This design was run with modified .lib files in place of the original ASAP7 PDK's. Gate delays, capacitances and power were changed (see the excerpt below), so these are not the results of the original ASAP7. The PDK's .lef, .gds and wire RC files are unchanged.

==> src/rtl/instruction_fetch_issue.sv <==
// Fetch/issue stage of the 8-bit MIPS pipeline: owns the PC, reads the async
// instruction ROM and issues a registered 24-bit word with JMP/LD/COND_J handling.
module instruction_fetch_issue #(
    parameter int                 PC_W     = 8,
    parameter logic [PC_W-1:0]    RESET_PC = {PC_W{1'b0}},
    parameter logic [23:0]        NOP_WORD = 24'h000000
) (
    input  logic            clk,
    input  logic            reset,
    output logic [PC_W-1:0] im_addr,
    input  logic [23:0]     im_data,
    input  logic            stall,
    input  logic            cj_resolve,
    input  logic            cj_taken,
    output logic [23:0]     ins,
    output logic [PC_W-1:0] pc_dec,
    output logic            cj_pending
);

    typedef enum logic [1:0] {
        RUN       = 2'd0,
        LD_REPLAY = 2'd1,
        CJ_WAIT   = 2'd2
    } state_t;

    localparam logic [4:0] OP_JMP = 5'b11000;
    localparam logic [4:0] OP_LD  = 5'b10100;

    function automatic logic is_jmp(input logic [23:0] w);
        return (w[23:19] == OP_JMP);
    endfunction

    function automatic logic is_ld(input logic [23:0] w);
        return (w[23:19] == OP_LD);
    endfunction

    function automatic logic is_condj(input logic [23:0] w);
        return (w[23:21] == 3'b111);
    endfunction

    state_t          state_q, state_d;
    logic [PC_W-1:0] pc_q, pc_d;
    logic [23:0]     ins_q, ins_d;
    logic [PC_W-1:0] pc_dec_q, pc_dec_d;
    logic [PC_W-1:0] cj_target_q, cj_target_d;
    logic            cj_pending_q, cj_pending_d;
    logic [PC_W-1:0] pc_inc_s;
    logic [PC_W-1:0] tgt_s;

    assign pc_inc_s   = pc_q + {{(PC_W-1){1'b0}}, 1'b1};
    assign tgt_s      = PC_W'(im_data[18:11]);
    assign im_addr    = pc_q;
    assign ins        = ins_q;
    assign pc_dec     = pc_dec_q;
    assign cj_pending = cj_pending_q;

    // Next-state and issue logic; stall freezes everything.
    always_comb begin
        state_d     = state_q;
        pc_d        = pc_q;
        ins_d       = ins_q;
        pc_dec_d    = pc_dec_q;
        cj_target_d = cj_target_q;
        if (!stall) begin
            case (state_q)
                RUN: begin
                    ins_d    = im_data;
                    pc_dec_d = pc_q;
                    if (is_jmp(im_data)) begin
                        pc_d = tgt_s;
                    end else if (is_ld(im_data)) begin
                        pc_d    = pc_inc_s;
                        state_d = LD_REPLAY;
                    end else if (is_condj(im_data)) begin
                        pc_d        = pc_inc_s;
                        cj_target_d = tgt_s;
                        state_d     = CJ_WAIT;
                    end else begin
                        pc_d = pc_inc_s;
                    end
                end
                // The replayed copy is issued undecoded; its second copy is decoded in RUN.
                LD_REPLAY: begin
                    ins_d    = im_data;
                    pc_dec_d = pc_q;
                    state_d  = RUN;
                end
                CJ_WAIT: begin
                    ins_d    = NOP_WORD;
                    pc_dec_d = {PC_W{1'b0}};
                    if (cj_resolve) begin
                        state_d = RUN;
                        if (cj_taken) begin
                            pc_d = cj_target_q;
                        end else begin
                            pc_d = pc_q;
                        end
                    end else begin
                        state_d = CJ_WAIT;
                    end
                end
                default: begin
                    state_d = RUN;
                end
            endcase
        end else begin
            state_d = state_q;
        end
    end

    assign cj_pending_d = (state_d == CJ_WAIT);

    // Pipeline registers with synchronous reset.
    always_ff @(posedge clk) begin
        if (reset) begin
            state_q      <= RUN;
            pc_q         <= RESET_PC;
            ins_q        <= 24'h000000;
            pc_dec_q     <= {PC_W{1'b0}};
            cj_target_q  <= {PC_W{1'b0}};
            cj_pending_q <= 1'b0;
        end else begin
            state_q      <= state_d;
            pc_q         <= pc_d;
            ins_q        <= ins_d;
            pc_dec_q     <= pc_dec_d;
            cj_target_q  <= cj_target_d;
            cj_pending_q <= cj_pending_d;
        end
    end

endmodule

==> config.mk <==
export PLATFORM = asap7
export DESIGN_NAME = instruction_fetch_issue
export DESIGN_NICKNAME = d
export VERILOG_FILES = /design/src/rtl/instruction_fetch_issue.sv
export SDC_FILE = /design/constraint.sdc
export NUM_CORES = 1
export LEC_CHECK = 0
export BC_NLDM_LIB_FILES = /design/modified/asap7sc7p5t_AO_RVT_FF_nldm_211120.lib /design/modified/asap7sc7p5t_INVBUF_RVT_FF_nldm_220122.lib /design/modified/asap7sc7p5t_OA_RVT_FF_nldm_211120.lib /design/modified/asap7sc7p5t_SIMPLE_RVT_FF_nldm_211120.lib /design/modified/asap7sc7p5t_SEQ_RVT_FF_nldm_220123.lib
export BUFFER_PORTS_ARGS = -buffer_cell BUFx2_ASAP7_75t_R
export CAP_MARGIN = 0
export CORE_MARGIN = 1
export CORE_UTILIZATION = 40
export CORNER = BC
export CTS_BUF_LIST = BUFx4_ASAP7_75t_R
export DETAILED_ROUTE_END_ITERATION = 12
export PLACE_DENSITY_LB_ADDON = 0.3
export SYNTH_ARGS = -nofsm -noshare
export SYNTH_HDL_FRONTEND = slang
export SYNTH_SLANG_ARGS = --single-unit
==> constraint.sdc <==
# times in ps, capacitances in fF
create_clock -name clk -period 350 [get_ports clk]
set_input_delay 70 -clock clk [delete_from_list [all_inputs] [get_ports clk]]
set_output_delay 70 -clock clk [all_outputs]
set_load 0.5 [all_outputs]
==> asap7_excerpts/config.mk <==
# From asap7/config.mk (excerpt)
# The design's config.mk overrides what is set with ?=.
export DONT_USE_CELLS          = *x1p*_ASAP7* *xp*_ASAP7*
export DONT_USE_CELLS          += SDF* ICG*
export PLACE_DENSITY ?= 0.60
export MIN_ROUTING_LAYER       ?= M2
export MIN_CLK_ROUTING_LAYER   ?= M4
export MAX_ROUTING_LAYER       ?= M7
==> asap7_excerpts/tech.lef <==
# From asap7/lef/asap7_tech_1x_201209.lef (excerpt)
LAYER M1
  TYPE ROUTING ;
  DIRECTION VERTICAL ;
  PITCH 0.036 ;
  WIDTH 0.018 ;
END M1
LAYER M2
  TYPE ROUTING ;
  DIRECTION HORIZONTAL ;
  WIDTH 0.018 ;
  PITCH 0.045 0.036 ;
END M2
LAYER M3
  TYPE ROUTING ;
  DIRECTION VERTICAL ;
  PITCH 0.036 ;
  WIDTH 0.018 ;
END M3
LAYER M4
  TYPE ROUTING ;
  DIRECTION HORIZONTAL ;
  PITCH 0.048 ;
  WIDTH 0.024 ;
END M4
LAYER M5
  TYPE ROUTING ;
  DIRECTION VERTICAL ;
  PITCH 0.048 ;
  WIDTH 0.024 ;
END M5
LAYER M6
  TYPE ROUTING ;
  DIRECTION HORIZONTAL ;
  PITCH 0.064 ;
  WIDTH 0.032 ;
END M6
LAYER M7
  TYPE ROUTING ;
  DIRECTION VERTICAL ;
  PITCH 0.064 ;
  WIDTH 0.032 ;
  TYPE ROUTING ;
  DIRECTION VERTICAL ;
END M7
# From asap7/lef/asap7sc7p5t_28_R_1x_220121a.lef (excerpt)
SITE asap7sc7p5t
  CLASS CORE ;
  SIZE 0.054 BY 0.270 ;
END asap7sc7p5t
==> asap7_excerpts/setRC.tcl <==
# From asap7/setRC.tcl (excerpt)
# kohm/um and fF/um, for estimates until the routed wires are extracted.
set_layer_rc -layer M2 -resistance 4.62311E-02 -capacitance 1.84542E-01
set_layer_rc -layer M3 -resistance 3.63251E-02 -capacitance 1.53955E-01
set_layer_rc -layer M4 -resistance 2.03083E-02 -capacitance 1.89434E-01
set_layer_rc -layer M5 -resistance 1.93005E-02 -capacitance 1.71593E-01
set_layer_rc -layer M6 -resistance 1.18619E-02 -capacitance 1.76146E-01
set_layer_rc -layer M7 -resistance 1.25311E-02 -capacitance 1.47030E-01
set_wire_rc -signal -resistance 3.23151E-02 -capacitance 1.73323E-01
set_wire_rc -clock -resistance 5.13971E-02 -capacitance 1.44549E-01
==> asap7_excerpts/modified/cells.lib <==
/* modified .lib: these are not the original PDK's values */
/* An excerpt, not the whole library; the values are the modified ones that the flow read. It holds,
   for a selection of cell families, the type with the most total area after synthesis of the first
   run. Some cells of the worst setup path after layout of the first run are included. Some of that
   path's arcs have their delay table, with only the index points near the path's slews and loads.
   Further tables are examples, with their first few index points only. All files have the units and
   conditions of the first. Other cells, attributes and tables are omitted. */
/* /design/modified/asap7sc7p5t_AO_RVT_FF_nldm_211120.lib (modified) */
library (asap7sc7p5t_AO_RVT_FF_nldm_211120) {
  delay_model : table_lookup;
  capacitive_load_unit (1,ff);
  leakage_power_unit : "1pW";
  time_unit : "1ps";
  voltage_unit : "1V";
  input_threshold_pct_fall : 50;
  input_threshold_pct_rise : 50;
  nom_voltage : 0.77;
  output_threshold_pct_fall : 50;
  output_threshold_pct_rise : 50;
  slew_lower_threshold_pct_fall : 10;
  slew_lower_threshold_pct_rise : 10;
  slew_upper_threshold_pct_fall : 90;
  slew_upper_threshold_pct_rise : 90;
  lu_table_template (delay_template_7x7_x1) {
    variable_1 : input_net_transition;
    variable_2 : total_output_net_capacitance;
  }
  cell (AO21x1_ASAP7_75t_R) {
    area : 0.08748;
    leakage_power () {
      value : 54.13;
    }
    pin (Y) {
      direction : output;
      function : "(A1 * A2) + (B)";
      timing () {
        related_pin : "A1";
        timing_sense : positive_unate;
        timing_type : combinational;
        cell_rise (delay_template_7x7_x1) {
          index_1 ("5, 10, 20");
          index_2 ("0.72, 1.44");
          values ( \
            "11.9363, 14.1383", \
            "12.7862, 14.9918", \
            "14.1934, 16.4394" \
          );
        }
      }
    }
    pin (A1) {
      direction : input;
      capacitance : 0.725409;
      rise_capacitance : 0.725409;
      fall_capacitance : 0.715568;
    }
    pin (A2) {
      direction : input;
      capacitance : 0.741982;
      rise_capacitance : 0.741982;
      fall_capacitance : 0.741781;
    }
    pin (B) {
      direction : input;
      capacitance : 0.742322;
      rise_capacitance : 0.733377;
      fall_capacitance : 0.742322;
    }
  }
}
/* /design/modified/asap7sc7p5t_INVBUF_RVT_FF_nldm_220122.lib (modified) */
library (asap7sc7p5t_INVBUF_RVT_FF_nldm_211120) {
  lu_table_template (delay_template_7x7_x1) {
    variable_1 : input_net_transition;
    variable_2 : total_output_net_capacitance;
  }
  cell (BUFx2_ASAP7_75t_R) {
    area : 0.0729;
    leakage_power () {
      value : 51.3174;
    }
    pin (Y) {
      direction : output;
      function : "A";
      timing () {
        related_pin : "A";
        timing_sense : positive_unate;
        timing_type : combinational;
        cell_rise (delay_template_7x7_x1) {
          index_1 ("20, 40, 80");
          index_2 ("1.44, 2.88, 5.76");
          values ( \
            "27.0302, 30.6523, 37.1196", \
            "32.892, 36.6307, 43.1193", \
            "40.4542, 44.4004, 51.0406" \
          );
        }
      }
    }
    pin (A) {
      direction : input;
      capacitance : 0.784777;
      rise_capacitance : 0.784777;
      fall_capacitance : 0.78432;
    }
  }
  cell (BUFx3_ASAP7_75t_R) {
    area : 0.08748;
    pin (Y) {
      direction : output;
      function : "A";
      timing () {
        related_pin : "A";
        timing_sense : positive_unate;
        timing_type : combinational;
        cell_fall (delay_template_7x7_x1) {
          index_1 ("10, 20, 40, 80");
          index_2 ("5.76, 11.52");
          values ( \
            "28.6144, 36.1978", \
            "33.4897, 41.0933", \
            "41.1252, 48.8784", \
            "51.8161, 59.7512" \
          );
        }
      }
    }
    pin (A) {
      direction : input;
      capacitance : 0.943178;
      rise_capacitance : 0.942978;
      fall_capacitance : 0.943178;
    }
  }
  cell (INVx1_ASAP7_75t_R) {
    area : 0.04374;
    leakage_power () {
      value : 20.5482;
    }
    pin (Y) {
      direction : output;
      function : "!A";
      timing () {
        related_pin : "A";
        timing_sense : negative_unate;
        timing_type : combinational;
        cell_rise (delay_template_7x7_x1) {
          index_1 ("20, 40");
          index_2 ("1.44, 2.88");
          values ( \
            "19.4117, 27.0048", \
            "25.8488, 36.0204" \
          );
        }
      }
    }
    pin (A) {
      direction : input;
      capacitance : 0.909342;
      rise_capacitance : 0.909292;
      fall_capacitance : 0.909342;
    }
  }
}
/* /design/modified/asap7sc7p5t_OA_RVT_FF_nldm_211120.lib (modified) */
library (asap7sc7p5t_OA_RVT_FF_nldm_211120) {
  lu_table_template (delay_template_7x7_x1) {
    variable_1 : input_net_transition;
    variable_2 : total_output_net_capacitance;
  }
  power_lut_template (power_template_7x7_x1) {
    variable_1 : input_transition_time;
    variable_2 : total_output_net_capacitance;
  }
  cell (OAI22x1_ASAP7_75t_R) {
    area : 0.1458;
    leakage_power () {
      value : 79.2515;
    }
    pin (Y) {
      direction : output;
      function : "(!A1 * !A2) + (!B1 * !B2)";
      timing () {
        related_pin : "A1";
        timing_sense : negative_unate;
        timing_type : combinational;
        cell_rise (delay_template_7x7_x1) {
          index_1 ("5, 10");
          index_2 ("0.72, 1.44, 2.88");
          values ( \
            "11.7152, 14.8456, 20.8819", \
            "13.4453, 16.5665, 22.6768" \
          );
        }
      }
      internal_power () {
        related_pin : "B2";
        when : "(!A1 * A2 * !B1)";
        rise_power (power_template_7x7_x1) {
          index_1 ("5, 10");
          index_2 ("0.72, 1.44, 2.88");
          values ( \
            "0.811588, 0.813742, 0.818914", \
            "0.797681, 0.798346, 0.807429" \
          );
        }
      }
    }
    pin (A1) {
      direction : input;
      capacitance : 1.3174;
      rise_capacitance : 1.29942;
      fall_capacitance : 1.3174;
    }
    pin (A2) {
      direction : input;
      capacitance : 1.46871;
      rise_capacitance : 1.46871;
      fall_capacitance : 1.46765;
    }
    pin (B1) {
      direction : input;
      capacitance : 1.21483;
      rise_capacitance : 1.21331;
      fall_capacitance : 1.21483;
    }
    pin (B2) {
      direction : input;
      capacitance : 1.37419;
      rise_capacitance : 1.37419;
      fall_capacitance : 1.35609;
    }
  }
}
/* /design/modified/asap7sc7p5t_SIMPLE_RVT_FF_nldm_211120.lib (modified) */
library (asap7sc7p5t_SIMPLE_RVT_FF_nldm_250407) {
  lu_table_template (delay_template_7x7) {
    variable_1 : input_net_transition;
    variable_2 : total_output_net_capacitance;
  }
  power_lut_template (power_template_7x7) {
    variable_1 : input_transition_time;
    variable_2 : total_output_net_capacitance;
  }
  cell (AND2x2_ASAP7_75t_R) {
    area : 0.08748;
    cell_leakage_power : 51.1781;
    leakage_power () {
      value : 51.1781;
    }
    pin (Y) {
      direction : output;
      function : "(A * B)";
      timing () {
        related_pin : "A";
        timing_sense : positive_unate;
        timing_type : combinational;
        cell_rise (delay_template_7x7) {
          index_1 ("5, 10");
          index_2 ("1.44, 2.88");
          values ( \
            "20.6703, 24.2097", \
            "22.05, 25.586" \
          );
        }
      }
      internal_power () {
        related_pin : "B";
        rise_power (power_template_7x7) {
          index_1 ("5, 10");
          index_2 ("1.44, 2.88");
          values ( \
            "0.629447, 0.650466", \
            "0.619929, 0.638302" \
          );
        }
      }
    }
    pin (A) {
      direction : input;
      capacitance : 0.588148;
      rise_capacitance : 0.588148;
      fall_capacitance : 0.576405;
    }
    pin (B) {
      direction : input;
      capacitance : 0.600091;
      rise_capacitance : 0.599185;
      fall_capacitance : 0.600091;
    }
  }
  cell (NAND2x1_ASAP7_75t_R) {
    area : 0.08748;
    cell_leakage_power : 58.4182;
    leakage_power () {
      value : 58.4182;
    }
    pin (Y) {
      direction : output;
      function : "(!A) + (!B)";
      timing () {
        related_pin : "A";
        timing_sense : negative_unate;
        timing_type : combinational;
        cell_rise (delay_template_7x7) {
          index_1 ("5, 10, 20");
          index_2 ("0.72, 1.44, 2.88");
          values ( \
            "11.0896, 13.9528, 19.5185", \
            "13.4334, 16.3137, 21.9173", \
            "17.5808, 21.008, 26.8325" \
          );
        }
      }
    }
    pin (A) {
      direction : input;
      capacitance : 1.30557;
      rise_capacitance : 1.30557;
      fall_capacitance : 1.26483;
    }
    pin (B) {
      direction : input;
      capacitance : 1.30747;
      rise_capacitance : 1.30552;
      fall_capacitance : 1.30747;
    }
  }
  cell (NOR2x1_ASAP7_75t_R) {
    area : 0.08748;
    cell_leakage_power : 25.2301;
    leakage_power () {
      value : 25.2301;
    }
    pin (Y) {
      direction : output;
      function : "(!A * !B)";
      timing () {
        related_pin : "A";
        timing_sense : negative_unate;
        timing_type : combinational;
        cell_rise (delay_template_7x7) {
          index_1 ("5, 10, 20");
          index_2 ("0.72, 1.44");
          values ( \
            "10.0221, 12.8124", \
            "11.8222, 14.7016", \
            "14.1415, 17.5745" \
          );
        }
      }
    }
    pin (A) {
      direction : input;
      capacitance : 1.02407;
      rise_capacitance : 0.989585;
      fall_capacitance : 1.02407;
    }
    pin (B) {
      direction : input;
      capacitance : 1.03794;
      rise_capacitance : 1.03794;
      fall_capacitance : 1.0361;
    }
  }
  cell (OR3x1_ASAP7_75t_R) {
    area : 0.08748;
    cell_leakage_power : 42.2279;
    leakage_power () {
      value : 42.2279;
    }
    pin (Y) {
      direction : output;
      function : "(A) + (B) + (C)";
      timing () {
        related_pin : "A";
        timing_sense : positive_unate;
        timing_type : combinational;
        cell_rise (delay_template_7x7) {
          index_1 ("5, 10, 20");
          index_2 ("0.72, 1.44, 2.88");
          values ( \
            "15.0782, 18.2198, 24.1084", \
            "17.2022, 20.3479, 26.2477", \
            "20.1035, 23.2945, 29.2751" \
          );
        }
      }
    }
    pin (A) {
      direction : input;
      capacitance : 0.895562;
      rise_capacitance : 0.895562;
      fall_capacitance : 0.89388;
    }
    pin (B) {
      direction : input;
      capacitance : 0.840066;
      rise_capacitance : 0.824;
      fall_capacitance : 0.840066;
    }
    pin (C) {
      direction : input;
      capacitance : 0.885387;
      rise_capacitance : 0.867433;
      fall_capacitance : 0.885387;
    }
  }
  cell (XNOR2x2_ASAP7_75t_R) {
    area : 0.16038;
    cell_leakage_power : 103.425;
    leakage_power () {
      value : 103.425;
    }
    pin (Y) {
      direction : output;
      function : "(A * B) + (!A * !B)";
      timing () {
        related_pin : "A";
        timing_sense : non_unate;
        timing_type : combinational;
        cell_rise (delay_template_7x7) {
          index_1 ("5, 10, 20");
          index_2 ("1.44, 2.88, 5.76");
          values ( \
            "28.4074, 31.5137, 37.0907", \
            "29.9903, 33.104, 38.6754", \
            "32.7607, 35.8704, 41.4562" \
          );
        }
      }
    }
    pin (A) {
      direction : input;
      capacitance : 1.03895;
      rise_capacitance : 1.0328;
      fall_capacitance : 1.03895;
    }
    pin (B) {
      direction : input;
      capacitance : 0.973766;
      rise_capacitance : 0.973766;
      fall_capacitance : 0.881488;
    }
  }
}
/* /design/modified/asap7sc7p5t_SEQ_RVT_FF_nldm_220123.lib (modified) */
library (asap7sc7p5t_SEQ_RVT_FF_nldm_220123) {
  lu_table_template (delay_template_7x7) {
    variable_1 : input_net_transition;
    variable_2 : total_output_net_capacitance;
  }
  power_lut_template (passive_power_template_7x1) {
    variable_1 : input_transition_time;
  }
  cell (DFFHQNx1_ASAP7_75t_R) {
    area : 0.2916;
    leakage_power () {
      value : 122.065;
    }
    pin (QN) {
      direction : output;
      function : "IQN";
      timing () {
        related_pin : "CLK";
        timing_sense : non_unate;
        timing_type : rising_edge;
        cell_fall (delay_template_7x7) {
          index_1 ("10, 20, 40");
          index_2 ("0.72, 1.44, 2.88, 5.76");
          values ( \
            "44.2073, 48.8854, 56.4545, 68.0597", \
            "47.7639, 52.4434, 60.0044, 71.6135", \
            "52.9151, 57.5801, 65.1395, 76.7483" \
          );
        }
      }
    }
    pin (CLK) {
      direction : input;
      capacitance : 0.51157;
      rise_capacitance : 0.5071;
      fall_capacitance : 0.51157;
      internal_power () {
        when : "(!D * !QN)";
        fall_power (passive_power_template_7x1) {
          index_1 ("5, 10, 20");
          values ( \
            "1.06571, 1.05711, 1.04945" \
          );
        }
      }
    }
    pin (D) {
      direction : input;
      capacitance : 0.608923;
      rise_capacitance : 0.608923;
      fall_capacitance : 0.606871;
    }
    ff (IQN,IQNN) {
      clocked_on : "CLK";
      next_state : "!D";
    }
  }
}
Results with the modified .lib:
# Use of the excerpt's cells after synthesis of the first run
[synth_cell_usage] cell="DFFHQNx1" n=51 area_um2=14.872
[synth_cell_usage] cell="OAI22x1" n=32 area_um2=4.666
[synth_cell_usage] cell="AND2x2" n=36 area_um2=3.149
[synth_cell_usage] cell="INVx1" n=70 area_um2=3.062
[synth_cell_usage] cell="NAND2x1" n=17 area_um2=1.487
[synth_cell_usage] cell="BUFx2" n=16 area_um2=1.166
[synth_cell_usage] cell="AO21x1" n=11 area_um2=0.962
[synth_cell_usage] cell="NOR2x1" n=5 area_um2=0.437
[synth_cell_usage] cell="OR3x1" n=4 area_um2=0.350
[synth_cell_usage] cell="XNOR2x2" n=2 area_um2=0.321
[synth_cell_usage] cell="types not in the excerpt (17)" n=46 area_um2=5.540
[synth_cell_usage] cell="all cells" n=290 area_um2=36.013

# Slew, load and delay along the final worst setup path of the first run
# With extracted wires. A load is pins plus wire; the timer also models wire resistance, so a delay can differ from the table's value at that load.
[layout_launch] path_kind="register -> output" launch_clock_arrival_ps=72.8
[layout_arcs] cell="DFFHQNx1" arc="CLK->QN" edges="rise->fall" input_wire_delay_ps=0.0 input_transition_ps=33.7 load_fF=1.97 cell_delay_ps=58.7
[layout_arcs] cell="BUFx3" arc="A->Y" edges="fall->fall" input_wire_delay_ps=0.1 input_transition_ps=26.9 load_fF=6.54 cell_delay_ps=36.8
[layout_arcs] cell="INVx1" arc="A->Y" edges="fall->rise" input_wire_delay_ps=1.1 input_transition_ps=24.1 load_fF=2.44 cell_delay_ps=26.3
[layout_arcs] cell="BUFx2" arc="A->Y" edges="rise->rise" input_wire_delay_ps=0.1 input_transition_ps=34.1 load_fF=0.72 cell_delay_ps=29.3
[layout_path_end] t_arrival_ps=225.3 required_time_ps=280.0 path_slack_ps=54.7

Results with the modified .lib:
==> impl_results.md, run 1 <==
- Clock share of power: 0.221
- PD cells: 13,300 nW/µm²
- Initial drt markers: 55
- Fillers: 461
- Yosys reg bits: 51
- Chip width: 11.5 µm
- Area occupied by multi-input gates: 16.5 µm²
- Hold Path Class: in2reg
- DIE HEIGHT: 11.5 µm
- # clock sinks: 51
- Area growth from synthesis to layout: 20.3%
- Synthesized area per cell: 0.124 µm²
- Via count: 2,625
- Tot GR Track Use: 0.0669
- Vias per cell: 6.15
- Outcome: complete, no violations
- Cells on worst reg2reg path: 5
- Initial Util: 0.415
- Pre-CTS setup slack: 39.2 ps
- Ant diodes: 0
- Slew Limit Fails: 0
- Startpoint types: flop
- Clock Skew: 4.42 ps
- Sw Ratio: 0.224
- Synth unique cells: 27
- Ys async rst share: 0
- CTS tree: done
- Mapped Area: 36.0 µm²
- Clk buf depth: 2
- Yosys warnings: 1
- Worst Path Arrival: 225 ps
- Worst VDD drop: 2860 µV
- Crit. Startpoint: im_addr[0]$_SDFFE_PP0P_
- Nets: 387
- Nature of the critical path endpoint: output port
- Synthesized instance count: 290
- Final min period: 295 ps
- Gr ovfl total: 0
- Critical R2R Launch: state_q[1]$_SDFF_PP0_
- Number of global-route vias before repair: 2,497
- Xor/xnor share of the synthesized area: 0.0134
- Core Region: 86.8 µm²
- Router iterations before antenna repair: 2
- Top post-synthesis cells by count: 70 x INVx1, 51 x DFFHQNx1, 36 x AND2x2, 32 x OAI22x1, 17 x NAND2x1
- Synthesized net count: 319
- Clock latency on the worst-skew pair: 74 ps
- Post-route ant nets: 0
- Sequential Power Share: 0.604
- Drt drc: 0
- # IOs: 70
- Total leakage power: 17.1 nW
- Sw power: 129 µW
- # setup viols final: 0
- Max Cap Viol: 0
- Actual slew at the worst max-slew pin: 168 ps
- Synth top area share: 0.413
- Critical R2R Capture: cj_target_q[1]$_SDFFE_PP0P_
- Combinational Power Share: 0.175
- Area of the die: 132 µm²
- Largest net degree at the start of global routing: 40
- Setup TNS: 0 ps
- Slack of the critical path: 54.7 ps
- Clock transition at the registers of the reported paths: 34 ps
- H-tree Lvls: 2
- CP endpoint: im_addr[0]
- Hold_ws: 29.6 ps
- Final Hold Viols: 0
- WL per Instance: 1.68 µm
- Post-synthesis sequential area ratio: 0.413
- Crit Path Category: reg2out
- First-pass GRT wire length: 1170 µm
- Synth top area cells: DFFHQNx1 41%, OAI22x1 13%, AND2x2 8.7%, INVx1 8.5%, NAND2x1 4.1%
- Rows: 34
- # hold bufs at CTS: 0
- Register area: 14.9 µm²
- Max frequency: 3390 MHz
- Largest family of logic cells by synthesized area: compound AO/OA/AOI/OAI gates
- Final WL: 717 µm
- Compound-Gate Fraction of Synth Area: 0.245
- Part of the cycle the worst path needs: 0.844
- Simple-Gate Fraction of Synth Area: 0.201
- Post-synth top area cell: DFFHQNx1
- Adder-cell share of the synthesized area: 0
- RSZ-0062 raised after global routing: false
- Most common cell in the netlist: INVx1
- Routability congestion estimate: 0.555
- Reg2Reg Setup Slack: 71 ps
- CP Data Required Time: 280 ps
- CTS Buf Count: 5
- Layout cell share with drive strength beyond 1: 0.390
- Post-DP HPWL: 506 µm
- Port bufs: 69
- Resize count post-CTS: 0
- Postcts setup bufs: 0
- Power Internal: 449 µW
- Max_slew headroom: 0.475
- Primary FF master, synth: DFFHQNx1
- Worst-path fanout max: 6
- CTS root buf: BUFx4
state kept, by name, indices dropped and copies added (netlist names):
| register | cells |
|---|---|
| ins | 24 |
| cj_target_q | 8 |
| im_addr | 8 |
| pc_dec | 8 |
| state_q | 2 |
| cj_pending | 1 |
how the worst min path moves through the flow:
stage / start / to / cells past startpoint
2_1_floorplan: cj_target_q[6]$_SDFFE_PP0P_ / im_addr[6]$_SDFFE_PP0P_ / 2
3_3_place_gp: cj_target_q[7]$_SDFFE_PP0P_ / im_addr[7]$_SDFFE_PP0P_ / 2
3_5_place_dp: cj_target_q[7]$_SDFFE_PP0P_ / im_addr[7]$_SDFFE_PP0P_ / 2
4_1_cts: im_data[13] / im_addr[2]$_SDFFE_PP0P_ / 3
5_1_grt: im_data[11] / im_addr[0]$_SDFFE_PP0P_ / 3
6_report: im_data[13] / im_addr[2]$_SDFFE_PP0P_ / 3
metal layers:
layer | track usage | share of wire | routed length [µm]
M5 | 0.0320 | 0.067 | 48
M4 | 0.0204 | 0.073 | 52
M6 | 0 | 0 | 0
M7 | 0 | 0 | 0
M2 | 0.150 | 0.41 | 295
M3 | 0.126 | 0.45 | 320
power by group through the flow:
stage / logic (mW) / registers (mW) / clock network, mW
floorplan: 0.0706 / 0.362 / 0
global placement: 0.101 / 0.362 / 0
detailed placement: 0.102 / 0.362 / 0
CTS: 0.102 / 0.350 / 0.130
global route: 0.106 / 0.350 / 0.135
finish: 0.101 / 0.349 / 0.128
per-stage QoR:
step                      power [mW]  cell area (µm²)  cells   util
after global routing           0.591             43.3    427  0.499
after floorplan                0.433             36.0    290      -
after global placement         0.463             42.6    419  0.491
final                          0.578             43.3    427  0.499
after detailed placement       0.463             42.6    419  0.491
after CTS                      0.581             43.3    427  0.499
cell usage in the layout (no fill, tap or decap), drive strengths merged:
cell    count
OR3         4
NOR2        5
AND2       36
INV        73
AOI21       1
XNOR2       2
OAI22      32
XOR2        1
DFFHQN     51
AND3        4
AO221       3
AND5        1
AO21       11
OR4         2
AOI211      4
OA21        3
OR5         3
AO32        6
BUF        85
OA211       8
NAND2      18
AND4        4
NOR3        1
OR2         1
worst max-delay path, stage by stage (launching register included):
cell,delay (ps)
DFFHQNx1,59
BUFx3,37
INVx1,26
BUFx2,29
final cells by class:
class | count | share of cell area
Tap cell | 68 | 0.0458
Multi-Input combinational cell | 150 | 0.382
Clock buffer | 6 | 0.0141
Sequential cell | 51 | 0.343
Inverter | 71 | 0.0727
Timing Repair Buffer | 79 | 0.139
Clock inverter | 2 | 0.00303
cell families (layout without fill, tap and decap cells):
family                    Yosys count  after routing
AOI/OAI and AO/OA                  68             68
xor gates and xnor gates            3              3
buffers and inverters              89            158
DFF                                51             51
and+or+nand+nor                    79             79
(Power assumes the default switching activity.)
==> run 2, diff against run 1 <==
clock period = 270 ps   (was 350 ps; I/O delays follow)
Results with the modified .lib:
==> impl_results.md, run 2 (same netlist as run 1, synthesis figures left out) <==
- H-tree Lvls: 2
- Routability congestion estimate: 0.561
- Port bufs: 69
- Final Power: 766 µW
- Crit-path slowest cell: DFFHQNx2
- Clock Skew: 4.60 ps
- Layout cell share with drive strength beyond 1: 0.439
- Tot GR Track Use: 0.0648
- Critical Path, Cell by Cell: INVx3, OR5x1, BUFx6f, NAND2x1, OA211x2
- Total leakage power: 18.7 nW
- Part of the cycle the worst path needs: 0.983
- CP Data Required Time: 329 ps
- Post-DP Area: 44.0 µm²
- CTS tree: done
- Largest register FFs: 24
- Actual slew at the worst max-slew pin: 131 ps
- Initial drt markers: 67
- Largest net degree at the start of global routing: 33
- Initial Util: 0.415
- Area of the die: 132 µm²
- # IOs: 70
- Gr ovfl total: 0
- # clock sinks: 51
- Final instance area: 45.5 µm²
- Worst-path fanout max: 16
- Post-DP HPWL: 526 µm
- Worst VDD drop: 4310 µV
- Reg2Reg Setup Slack: 5 ps
- Most frequent cells in the layout: 69 x BUFx2, 66 x INVx1, 48 x DFFHQNx1
- Nets: 406
- Number of global-route vias before repair: 2,512
- DIE HEIGHT: 11.5 µm
- Most common cell after layout, fill and taps aside: BUFx2
- CTS root buf: BUFx4
- Final Hold Viols: 0
- Hold Path Class: in2reg
- Setup TNS: 0 ps
- # setup viols final: 0
- Final WL: 709 µm
- Core Region: 86.8 µm²
- Chip width: 11.5 µm
- Post-Layout Cell Count: 446
- Startpoint types: flop
- PD cells: 16,800 nW/µm²
- Max frequency: 3770 MHz
- Nature of the critical path endpoint: flop
- Via count: 2,710
- Pre-CTS setup slack: -15.2 ps
- First-pass GRT wire length: 1140 µm
- Max Cap Viol: 0
- Slew Limit Fails: 0
- Clock latency on the worst-skew pair: 73 ps
- Clock transition at the registers of the reported paths: 33 ps
- Post-route ant nets: 0
- Final min period: 265 ps
- RSZ-0062 raised after global routing: true
- Final core occ: 0.524
- Placed Instances: 431
- Router iterations before antenna repair: 4
- Worst Path Arrival: 324 ps
- Slack of the critical path: 4.60 ps
- Drt drc: 0
- CTS Buf Count: 5
- Max_slew headroom: 0.590
- WL per Instance: 1.59 µm
- Area growth from synthesis to layout: 26.2%
- Vias per cell: 6.08
- Hold_ws: 14.6 ps
- Crit Path Category: reg2reg
- Ant diodes: 0
- Outcome: complete, no violations
- Rows: 34
- Clk buf depth: 2
- Crit path largest cell delay: 72 ps
## run 2: where the power goes
group          internal [mW]  switching (mW)  total, mW
sequential             0.439          0.0133      0.453
combinational         0.0850          0.0630      0.148
clock                 0.0700          0.0954      0.165
## run 2: timing repair
action / CTS / global route
hold buffers: 0 / 0
gates cloned: 0 / 0
resized for setup: 5 / 1
setup buffers: 0 / 7
setup endpoints to repair: 3 / 4
## run 2: path summary, 6_finish.rpt
path              depth (start not counted)                     endpoint                   startpoint
hold reg to reg                           2      im_addr[6]$_SDFFE_PP0P_  cj_target_q[6]$_SDFFE_PP0P_
hold / removal                            3      im_addr[0]$_SDFFE_PP0P_                  im_data[11]
setup reg to reg                          5  cj_target_q[6]$_SDFFE_PP0P_        state_q[0]$_SDFF_PP0_
setup / recovery                          5  cj_target_q[6]$_SDFFE_PP0P_        state_q[0]$_SDFF_PP0_
## run 2: cell type report
cell class / instances / area, µm²
clock inverter: 2 / 0.131
sequential: 51 / 14.9
clock buffer: 6 / 0.612
tap: 68 / 1.98
timing repair buffer: 98 / 8.03
multi-input combinational: 150 / 16.5
fill: 454 / 41.3
inverter: 71 / 3.24
## run 2: critical path: cells and delay by family (launching register included)
family,cells,cell delay (ps)
flops,1,72
buf+inv,2,59
compound gates,1,35
simple gates,2,82
## run 2: per-layer routing
metal,wire length (µm),GRT usage,vias up
M7,0,0,-
M6,0,0,0
M5,47,0.0289,0
M4,52,0.0201,48
M3,323,0.121,163
M2,285,0.148,1382
M1,-,-,1117
==> run 3, diff against run 2 <==
ABC_AREA = 1   (was default)
Results with the modified .lib:
==> impl_results.md, run 3 <==
- Outcome: complete, no violations
- CP endpoint: im_addr[4]
- Ys async rst share: 0
- Post-synth top area cell: DFFHQNx1
- Max frequency: 3810 MHz
- Crit path largest cell delay: 76 ps
- Ant diodes: 0
- WL per Instance: 1.61 µm
- First-pass GRT wire length: 1150 µm
- Post-synthesis sequential area ratio: 0.420
- Max_slew headroom: 0.565
- Synthesized area per cell: 0.126 µm²
- Area growth from synthesis to layout: 21.6%
- Clock Skew: 4.11 ps
- DIE HEIGHT: 11.4 µm
- Post-DP HPWL: 524 µm
- Hold Path Class: in2reg
- Clock transition at the registers of the reported paths: 33 ps
- Setup TNS: 0 ps
- Chip width: 11.4 µm
- RSZ-0062 raised after global routing: false
- CP Data Required Time: 216 ps
- Cell family with most CP delay: flip-flops
- Gr ovfl total: 0
- CTS tree: done
- Slew Limit Fails: 0
- Final Hold Viols: 0
- Via count: 2,543
- # clock sinks: 51
- Area of the die: 130 µm²
- Clk buf depth: 2
- Total leakage power: 16.6 nW
- Synth top area cells: DFFHQNx1 42%, AO22x1 11%, AND2x2 8.9%, AO21x1 8.4%, INVx1 6.8%
- Vias per cell: 6.03
- Worst-path fanout max: 4
- # IOs: 70
- Rows: 34
- Crit. Startpoint: im_addr[4]$_SDFFE_PP0P_
- Actual slew at the worst max-slew pin: 139 ps
- Critical R2R Launch: im_addr[0]$_SDFFE_PP0P_
- PD cells: 17,800 nW/µm²
- Top post-synthesis cells by count: 55 x INVx1, 51 x DFFHQNx1, 36 x AND2x2, 34 x AO21x1, 31 x AO22x1
- Startpoint types: flop
- Synthesized net count: 309
- Synth top area share: 0.420
- Largest register FFs: 24
- Yosys reg bits: 51
- Yosys warnings: 1
- CP bufs+invs: 2
- Crit Path Category: reg2out
- Synth unique cells: 22
- Layout cell share with drive strength beyond 1: 0.410
- Routability congestion estimate: 0.526
- Post-route ant nets: 0
- Max Cap Viol: 0
- Core Region: 85.8 µm²
- Critical Path, Cell by Cell: INVx2, BUFx2
- Most common cell after layout, fill and taps aside: BUFx2
- Nets: 382
- Final core occ: 0.502
- Mapped Area: 35.4 µm²
- WP depth: 2
- Initial Util: 0.413
- Worst Path Arrival: 208 ps
- Critical R2R Capture: im_addr[5]$_SDFFE_PP0P_
- Most common cell in the netlist: INVx1
- # setup viols final: 0
- Synthesized instance count: 280
- Initial drt markers: 53
- H-tree Lvls: 2
- Nature of the critical path endpoint: output port
- Primary FF master, synth: DFFHQNx1
- Router iterations before antenna repair: 3
- Final WL: 679 µm
- Part of the cycle the worst path needs: 0.972
- Cells on worst reg2reg path: 7
- Drt drc: 0
- Fillers: 482
- Largest net degree at the start of global routing: 33
- Number of global-route vias before repair: 2,529
- Clock latency on the worst-skew pair: 73 ps
- Most frequent cells in the layout: 69 x BUFx2, 52 x INVx1, 51 x DFFHQNx1
- CTS root buf: BUFx4
- CTS Buf Count: 5
- Final min period: 262 ps
- Reg2Reg Setup Slack: 12 ps
- Port bufs: 69
- Tot GR Track Use: 0.0653
- Worst VDD drop: 5530 µV
- Crit-path slowest cell: DFFHQNx1
[run 3: power by group]
group          total [mW]  leakage, nW  switching (mW)  internal [mW]
registers           0.455         6.73          0.0115          0.444
logic               0.156         9.54          0.0648         0.0915
clock network       0.154        0.286          0.0949         0.0596
[run 3: per-layer routing]
metal / up-vias / global-route usage / routed length, µm
M1: 1052 / - / -
M2: 1313 / 0.148 / 284
M6: 0 / 0 / 0
M5: 0 / 0.0252 / 39
M4: 53 / 0.0207 / 45
M3: 125 / 0.126 / 309
M7: - / 0 / 0
[run 3: how the worst min path moves through the flow]
stage | startpoint | to | slack [ps] | cells after the start
4_1_cts | stall | state_q[1]$_SDFF_PP0_ | 10 | 3
3_3_place_gp | cj_target_q[3]$_SDFFE_PP0P_ | cj_target_q[3]$_SDFFE_PP0P_ | 46 | 1
5_1_grt | stall | state_q[1]$_SDFF_PP0_ | 10 | 3
6_report | stall | state_q[1]$_SDFF_PP0_ | 11 | 3
3_5_place_dp | cj_target_q[7]$_SDFFE_PP0P_ | cj_target_q[7]$_SDFFE_PP0P_ | 46 | 1
2_1_floorplan | cj_target_q[7]$_SDFFE_PP0P_ | cj_target_q[7]$_SDFFE_PP0P_ | 45 | 1
[run 3: worst reg2reg max path, stage delays in order, from the launching register on]
cell	delay [ps]
DFFHQNx1	60
BUFx3	27
NOR2x1	24
NAND2x1	39
NOR2x2	32
XOR2x2	39
AO21x1	17
AOI21x1	9
[run 3: cells by family (layout without fill, tap and decap cells)]
| logic type | Yosys count | after routing | synth area share |
|---|---|---|---|
| compound gates | 97 | 97 | 0.306 |
| flops | 51 | 51 | 0.420 |
| xor+xnor | 4 | 4 | 0.0181 |
| simple gates | 59 | 59 | 0.158 |
| buf+inv | 69 | 143 | 0.0980 |
[run 3: final cells by class]
type	instances	area (µm²)	share of cell area
Tap cell	68	1.98	0.0461
Sequential cell	51	14.9	0.345
Clock buffer	5	0.510	0.0119
Clock inverter	3	0.175	0.00406
Inverter	58	2.71	0.0630
Timing Repair Buffer	77	5.73	0.133
Multi-Input combinational cell	160	17.1	0.397
[run 3: metrics by stage]
| stage | std cells | worst slack [ps] | instance area, µm² | hold WS, ps | power [mW] |
|---|---|---|---|---|---|
| final | 422 | 7.68 | 43.1 | 11.4 | 0.766 |
| after floorplan | 280 | 15.7 | 35.4 | 44.7 | 0.583 |
| after CTS | 422 | 3.13 | 43.0 | 9.90 | 0.769 |
| after detailed placement | 413 | 13.0 | 42.2 | 46.0 | 0.626 |
| after global routing | 422 | 0.225 | 43.1 | 10.1 | 0.785 |
| after global placement | 413 | 14.0 | 42.2 | 45.5 | 0.625 |
[run 3: repair_timing]
| action | CTS | global route |
|---|---|---|
| setup buffers | 1 | 0 |
| resized for setup | 2 | 1 |
| hold buffers | 0 | 0 |
| cloned | 0 | 0 |
| pin swaps | 0 | 1 |
| endpoints found under the setup margin | 2 | 3 |
